$ cat src/rtl/code_serializer.sv
// Code serializer: shifts a latched code out MSB first, either once or as an
// ascending sweep up to all-ones, with optional idle gaps between codes.
module code_serializer #(
  parameter int WIDTH      = 4,
  parameter int GAP_CYCLES = 0
) (
  input  logic             clk,
  input  logic             reset,
  input  logic             start,
  input  logic [WIDTH-1:0] code,
  input  logic             sweep,
  output logic             data,
  output logic             bit_valid,
  output logic             busy,
  output logic [WIDTH-1:0] cur_code,
  output logic             code_done,
  output logic             all_done
);

  localparam int BW = (WIDTH > 1) ? $clog2(WIDTH) : 1;
  localparam int GW = (GAP_CYCLES > 1) ? $clog2(GAP_CYCLES) : 1;
  localparam logic [BW-1:0]    BIT_TOP  = BW'(WIDTH - 1);
  localparam logic [GW-1:0]    GAP_LAST = GW'((GAP_CYCLES > 0) ? GAP_CYCLES - 1 : 0);
  localparam logic [WIDTH-1:0] ONES     = '1;

  typedef enum logic [1:0] {IDLE, SHIFT, GAP} state_t;

  state_t           state, state_n;
  logic             sweep_q, sweep_n;
  logic [BW-1:0]    bit_cnt, bit_cnt_n;
  logic [GW-1:0]    gap_cnt, gap_cnt_n;
  logic [WIDTH-1:0] cur_code_n;
  logic             data_n, bit_valid_n, busy_n, code_done_n, all_done_n;

  // The "load" signals describe the bit that will be presented next cycle,
  // so every path that puts a bit on the wire shares one output decoder.
  logic             load_en;
  logic [WIDTH-1:0] load_code;
  logic [BW-1:0]    load_idx;
  logic             load_sweep;

  // Next-state and next-output decode; outputs are computed one cycle early
  // so they can be registered alongside the state.
  always_comb begin
    state_n     = state;
    cur_code_n  = cur_code;
    sweep_n     = sweep_q;
    bit_cnt_n   = bit_cnt;
    gap_cnt_n   = gap_cnt;
    data_n      = 1'b0;
    bit_valid_n = 1'b0;
    busy_n      = 1'b0;
    code_done_n = 1'b0;
    all_done_n  = 1'b0;
    load_en     = 1'b0;
    load_code   = cur_code;
    load_idx    = BIT_TOP;
    load_sweep  = sweep_q;

    case (state)
      IDLE: begin
        if (start) begin
          state_n    = SHIFT;
          cur_code_n = code;
          sweep_n    = sweep;
          load_en    = 1'b1;
          load_code  = code;
          load_sweep = sweep;
        end
      end
      SHIFT: begin
        if (bit_cnt != '0) begin
          load_en  = 1'b1;
          load_idx = bit_cnt - 1'b1;
        end else if (!sweep_q || cur_code == ONES) begin
          state_n   = IDLE;
          bit_cnt_n = BIT_TOP;
        end else begin
          cur_code_n = cur_code + 1'b1;
          bit_cnt_n  = BIT_TOP;
          if (GAP_CYCLES == 0) begin
            load_en   = 1'b1;
            load_code = cur_code + 1'b1;
          end else begin
            state_n   = GAP;
            gap_cnt_n = '0;
            busy_n    = 1'b1;
          end
        end
      end
      GAP: begin
        busy_n = 1'b1;
        if (gap_cnt == GAP_LAST) begin
          state_n   = SHIFT;
          gap_cnt_n = '0;
          load_en   = 1'b1;
        end else begin
          gap_cnt_n = gap_cnt + 1'b1;
        end
      end
      default: begin
        state_n = IDLE;
      end
    endcase

    if (load_en) begin
      bit_cnt_n   = load_idx;
      data_n      = load_code[load_idx];
      bit_valid_n = 1'b1;
      busy_n      = 1'b1;
      code_done_n = (load_idx == '0);
      all_done_n  = (load_idx == '0) && (!load_sweep || load_code == ONES);
    end
  end

  // State and registered outputs; reset wins over any pending start.
  always_ff @(posedge clk) begin
    if (reset) begin
      state     <= IDLE;
      cur_code  <= '0;
      sweep_q   <= 1'b0;
      bit_cnt   <= BIT_TOP;
      gap_cnt   <= '0;
      data      <= 1'b0;
      bit_valid <= 1'b0;
      busy      <= 1'b0;
      code_done <= 1'b0;
      all_done  <= 1'b0;
    end else begin
      state     <= state_n;
      cur_code  <= cur_code_n;
      sweep_q   <= sweep_n;
      bit_cnt   <= bit_cnt_n;
      gap_cnt   <= gap_cnt_n;
      data      <= data_n;
      bit_valid <= bit_valid_n;
      busy      <= busy_n;
      code_done <= code_done_n;
      all_done  <= all_done_n;
    end
  end

endmodule
$ cat config.mk
export PLATFORM = ihp-sg13g2
export DESIGN_NAME = code_serializer
export DESIGN_NICKNAME = d
export VERILOG_FILES = /design/src/rtl/code_serializer.sv
export SDC_FILE = /design/constraint.sdc
export NUM_CORES = 1
export LEC_CHECK = 0
export BUFFER_PORTS_ARGS = -buffer_cell sg13g2_buf_4
export CORE_AREA = 18 18 81 84
export DETAILED_ROUTE_END_ITERATION = 10
export DIE_AREA = 0 0 99 102
export PLACE_DENSITY_LB_ADDON = 0.05
export SYNTH_ARGS = -nofsm -noshare
export SYNTH_HDL_FRONTEND = slang
export SYNTH_SLANG_ARGS = --single-unit
export TNS_END_PERCENT = 20
$ cat constraint.sdc
create_clock -name clk -period 2.52 [get_ports clk]
set_input_delay 0.63 -clock clk [delete_from_list [all_inputs] [get_ports clk]]
set_output_delay 0.63 -clock clk [all_outputs]
set_load 0.01 [all_outputs]
== After elaboration in Yosys (flattened, before gate mapping) ==
Cells that the tools add are included.

* Register bits after elaboration: 15
* Bits in latches: 0
* Memory bits (writable): 0
* ROM bits: 0
* Input port bits: 8
* Output and inout port bits: 9
* Logic and storage cells: 63
* Memories: 0

* Add/subtract/negate cells: 3
* Multiply operators: 0
* Divide/modulo/power cells: 0
* $lt $le $gt $ge: 1
* Equal/unequal tests: 9
* Shifts and indexed selects: 0
* Muxes and demuxes: 27
* Bitwise operators: 1
* Reductions and logical operators: 12

{| class="wikitable"
|+ Operators by type and width
! operator !! count
|-
| 2-bit two-way mux || 9
|-
| 4-bit two-way mux || 3
|-
| 1-bit two-way mux || 11
|-
| 2-bit inequality test (second input constant) || 5
|-
| 4-bit equality test (second input constant) || 2
|-
| 4-bit case mux with 2 select lines || 1
|-
| 2-bit case mux with 3 select lines || 1
|-
| 4-bit by 1-bit adder with 4-bit output (second input constant) || 1
|-
| 2-bit zero test || 2
|-
| 4-bit AND reduction || 1
|-
| 2-bit nonzero test || 2
|-
| 2-bit by 3-bit less-than comparator with 1-bit output (second input constant) || 1
|-
| 1-bit case mux with 3 select lines || 1
|-
| 1-bit binary-select mux with 2-bit select || 1
|-
| 2-bit by 1-bit equality test with 1-bit output (second input constant) || 1
|-
| 2-bit equality test (second input constant) || 1
|-
| 1-bit zero test || 2
|-
| 1-bit logical OR || 2
|-
| 2-bit AND reduction || 1
|-
| 2-bit OR reduction || 1
|-
| 2-bit by 1-bit subtractor with 2-bit output (second input constant) || 1
|-
| 1-bit adder (second input constant) || 1
|-
| 1-bit logical AND || 1
|-
| 1-bit inverter || 1
|}

== Longest topological paths before layout ==
* Word-level depth: 8
* Mapped depth: 7

== Worst setup path after synthesis ==
OpenSTA, ideal clock, no wires.

* Kind: input port to flip-flop
* From: input port start
* To: register all_done
* Library setup time: 0.122 ns
* Data arrival time: 1.259 ns
* Required time: 2.398 ns
* Path slack: 1.140 ns
* Cell stages on the path: 6
* Path through: nor2b_1 -> buf_8 -> nor2b_1 -> a221oi_1 -> or4_1 -> a21oi_2

* Word-level cells in the longest chain between the ends: 5
* Elaborated cells between the ends (all ways): 12
* Those cells by class: 1 x eq/ne; 6 x mux; 1 x bitwise; 4 x reduce/logical

{| class="wikitable"
|+ Ends and longest elaborated chain
! item !! RTL line !! RTL
|-
| from (decl) || 9 || <nowiki>input logic start,</nowiki>
|-
| 4-bit two-way mux / 1-bit two-way mux (equally long branches) || -- ||
|-
| 4-bit case mux with 2 select lines / 1-bit two-way mux (equally long branches) || 60 || <nowiki>case (state)</nowiki>
|-
| 4-bit equality test / 1-bit zero test (equally long branches) || 112 || <nowiki>all_done_n = (load_idx == '0) && (!load_sweep || load_code == ONES);</nowiki>
|-
| 1-bit logical OR || 112 ||
|-
| 1-bit logical AND || 112 ||
|-
| to (signal assigned) || 139 || <nowiki>all_done <= all_done_n;</nowiki>
|-
| to (decl) || 17 || <nowiki>output logic all_done</nowiki>
|}

Parallel ways exist; a longest one is shown, timed or not.
A chain may end at the register's enable or synchronous reset.

== Worst setup path after layout ==
Same ends and word-level chain as after synthesis.

==> out/metrics.cfg <==
[run_status]
outcome=completed

[pwr]
switchingPower_mw=0.0666
p_per_area_nw_per_um2=254
seqPwrFrac_pct=71.3
peakVddDrop_mv=1.20
swShare_pct=17.5
pwr-share-clk_pct=16.3
p_leak_nw=160
power.internal_mw=0.315
comb_power_share_pct=12.4
total_power_mw=0.381

[worst_setup_path]
critPathMaxStageDelay_ps=220
reg2reg_from=state[0]$_SDFFE_PP0P_
crit_chain=buf_4 > nor2b_1 > buf_1 > nor2b_1 > a221oi_1 > or4_1 > a21oi_2
cp.arrival_ps=1540
cp_data_required_time_ps=2580
critPathBufInv=2
critPathCaptureType=flop
worst_path_max_delay_cell=a221oi_1
critical_path_class=input port to flop
critical_path.startpoint=start
crit_path_start_kind=input port
crit_fanout=8
path_delay_family=simple AND/OR/NAND/NOR gates
timing.critical_path.mode_cell=nor2b_1

[die]
tapCellCount=0
start_util_pct=30.0
core-area_um2=4010
io_pins=17
dieArea_um2=10100
die_h_um=102
die_x_um=99
rows=17

[place]
gp_congestion=0.457
port_buffers=16
hpwl_um=1800
place_inst=97

[cells_and_area]
nNetsFinal=110
diodes=0
instances_no_fill=100
final_common_cell=buf_4
most-common-layout-cells=buf_4, dfrbpq_1, tiehi
layout-drive-gt1-share_pct=23.0
area_growth_pct=24.9

[cts]
cts_setup_buffers=0
cts_buffers=3
ctsHoldBuffers=0
cts.repair.resized=0
cts_htree_levels=1
cts_sinks=12
clock_latency_ps=170
cts_root_buf=buf_2
cts_buffer_depth=2
cts_tree=done
clk_pin_slew_ps=70

[flow_run]
cap_violations=0

[drt]
route.detailed.drc=0
vias=516
drt_iter0_markers=57
wl_per_cell_um=21.2
viasPerCell=5.16
postRouteAntennaNets=0
finalWirelength_um=2120
first_pass_iters=3

[min_path]
min-delay-start=sweep_q$_SDFF_PP0_
worstHoldPathType=flop to flop

[sta]
drv_fanout=0
max_freq_mhz=675
slew_headroom_pct=90.8
drv_slew=0
min_period_ps=1480
period_share_pct=58.8
rsz0062_at_grt=false
finalSetupViolCount=0
tns_ps=0
worst_pin_slew_ps=232
fin_skew_ps=2.65
finalHoldViolCount=0

[synthesis]
synth_simple_gate_area_share_pct=30.3
synthTopCellsByArea=dfrbpq_1, a221oi_1, nor2b_1
synth_top_area_share_pct=48.9
ys_ff_latch=12
syn_area_per_cell_um2=16.9
synthMuxAreaShare_pct=1.51
synth_compound_area_share_pct=11.0
yosysUniqueCellTypes=29
syn-cell-area_um2=1200
yosys.area.top_type=dfrbpq_1
synth_xor_xnor_area_share_pct=1.21
synth_comb_area_leader=simple AND/OR/NAND/NOR gates
ys.warnings.count=1
synthCells=71
seq_area_frac_synth_pct=48.9

[grt]
antenna_found_initial=0
gr-total-overflow=0
grt_max_degree=9
grt_pass1_wl_um=3560
grt_use_total_pct=3.30
grt_pass1_vias=580

[cell families (layout without fill, tap and decap cells)]
family | count (synthesis) | in the layout
and+or+nand+nor | 38 | 38
DFF | 12 | 12
AOI/OAI and AO/OA | 11 | 11
buffers and inverters | 7 | 25
other | 1 | 12
xor gates and xnor gates | 1 | 1
muxes | 1 | 1
[worst paths after layout]
| kind | end | slack [ps] | cells past startpoint |
|---|---|---|---|
| hold / removal | state[0]$_SDFFE_PP0P_ | 390 | 2 |
| setup reg to reg | all_done$_SDFF_PP0_ | 1230 | 7 |
| setup / recovery | all_done$_SDFF_PP0_ | 1040 | 7 |
| hold reg to reg | state[0]$_SDFFE_PP0P_ | 390 | 2 |
[final cells by class]
| type | instances | area [um^2] |
|---|---|---|
| clock buffers | 3 | 27.2 |
| inverters | 3 | 16.3 |
| repair buffers | 19 | 254 |
| multi-input cells | 51 | 530 |
| flip-flops and latches | 12 | 588 |
| tie cells | 12 | 87.1 |
| fillers | 273 | 2510 |
[power groups by stage]
stage	combinational [mW]	clock [mW]	sequential, mW
floorplan	0.0316	0	0.276
global placement	0.0483	0	0.277
detailed placement	0.0479	0	0.277
CTS	0.0480	0.0673	0.272
global route	0.0530	0.0737	0.272
finish	0.0473	0.0622	0.272
[per-layer routing]
metal / share of wire (%) / GRT usage (%) / routed length (um)
Metal5: 0 / 0 / 0
Metal3: 46 / 5.69 / 976
Metal2: 53 / 7.66 / 1120
Metal4: 1.1 / 0 / 23
[registers in the layout, summed over array words and instances (netlist names)]
name	flops
cur_code	4
bit_cnt	2
all_done	1
bit_valid	1
code_done	1
data	1
state	1
sweep_q	1
[stage by stage]
step	hold WS (ps)	cell area, um^2	setup slack [ps]	util (%)
floorplan	314	1280	1140	-
global placement	374	1480	863	36.8
detailed placement	371	1480	851	36.8
CTS	394	1500	1040	37.5
global route	431	1500	938	37.5
finish	386	1500	1040	37.5
[worst register-to-register path: stages, from the launching register on]
cell and delay (ps):
dfrbpq_1 210, buf_1 140, nor2b_1 130, buf_1 190
nor2b_1 60, a221oi_1 220, or4_1 170, a21oi_2 50
[synthesized netlist by cell type]
cell type	instances
a21oi_2	1
nand2_1	5
dfrbpq_1	12
xor2_1	1
nand2b_2	1
buf_1	2
o21ai_1	1
a221oi_1	4
nor2b_1	6
nand4_1	2
a21o_1	1
nand2b_1	2
a22oi_1	1
tiehi	1
nor4_1	2
mux2_1	1
nand3_1	2
a21oi_1	3
and3_1	1
or2_1	1
or4_1	2
and4_1	1
nor2_1	7
nor3_1	3
and2_1	1
or3_2	1
inv_1	3
nor2b_2	1
buf_8	2
Note: power is estimated with default switching activity, not from simulation.
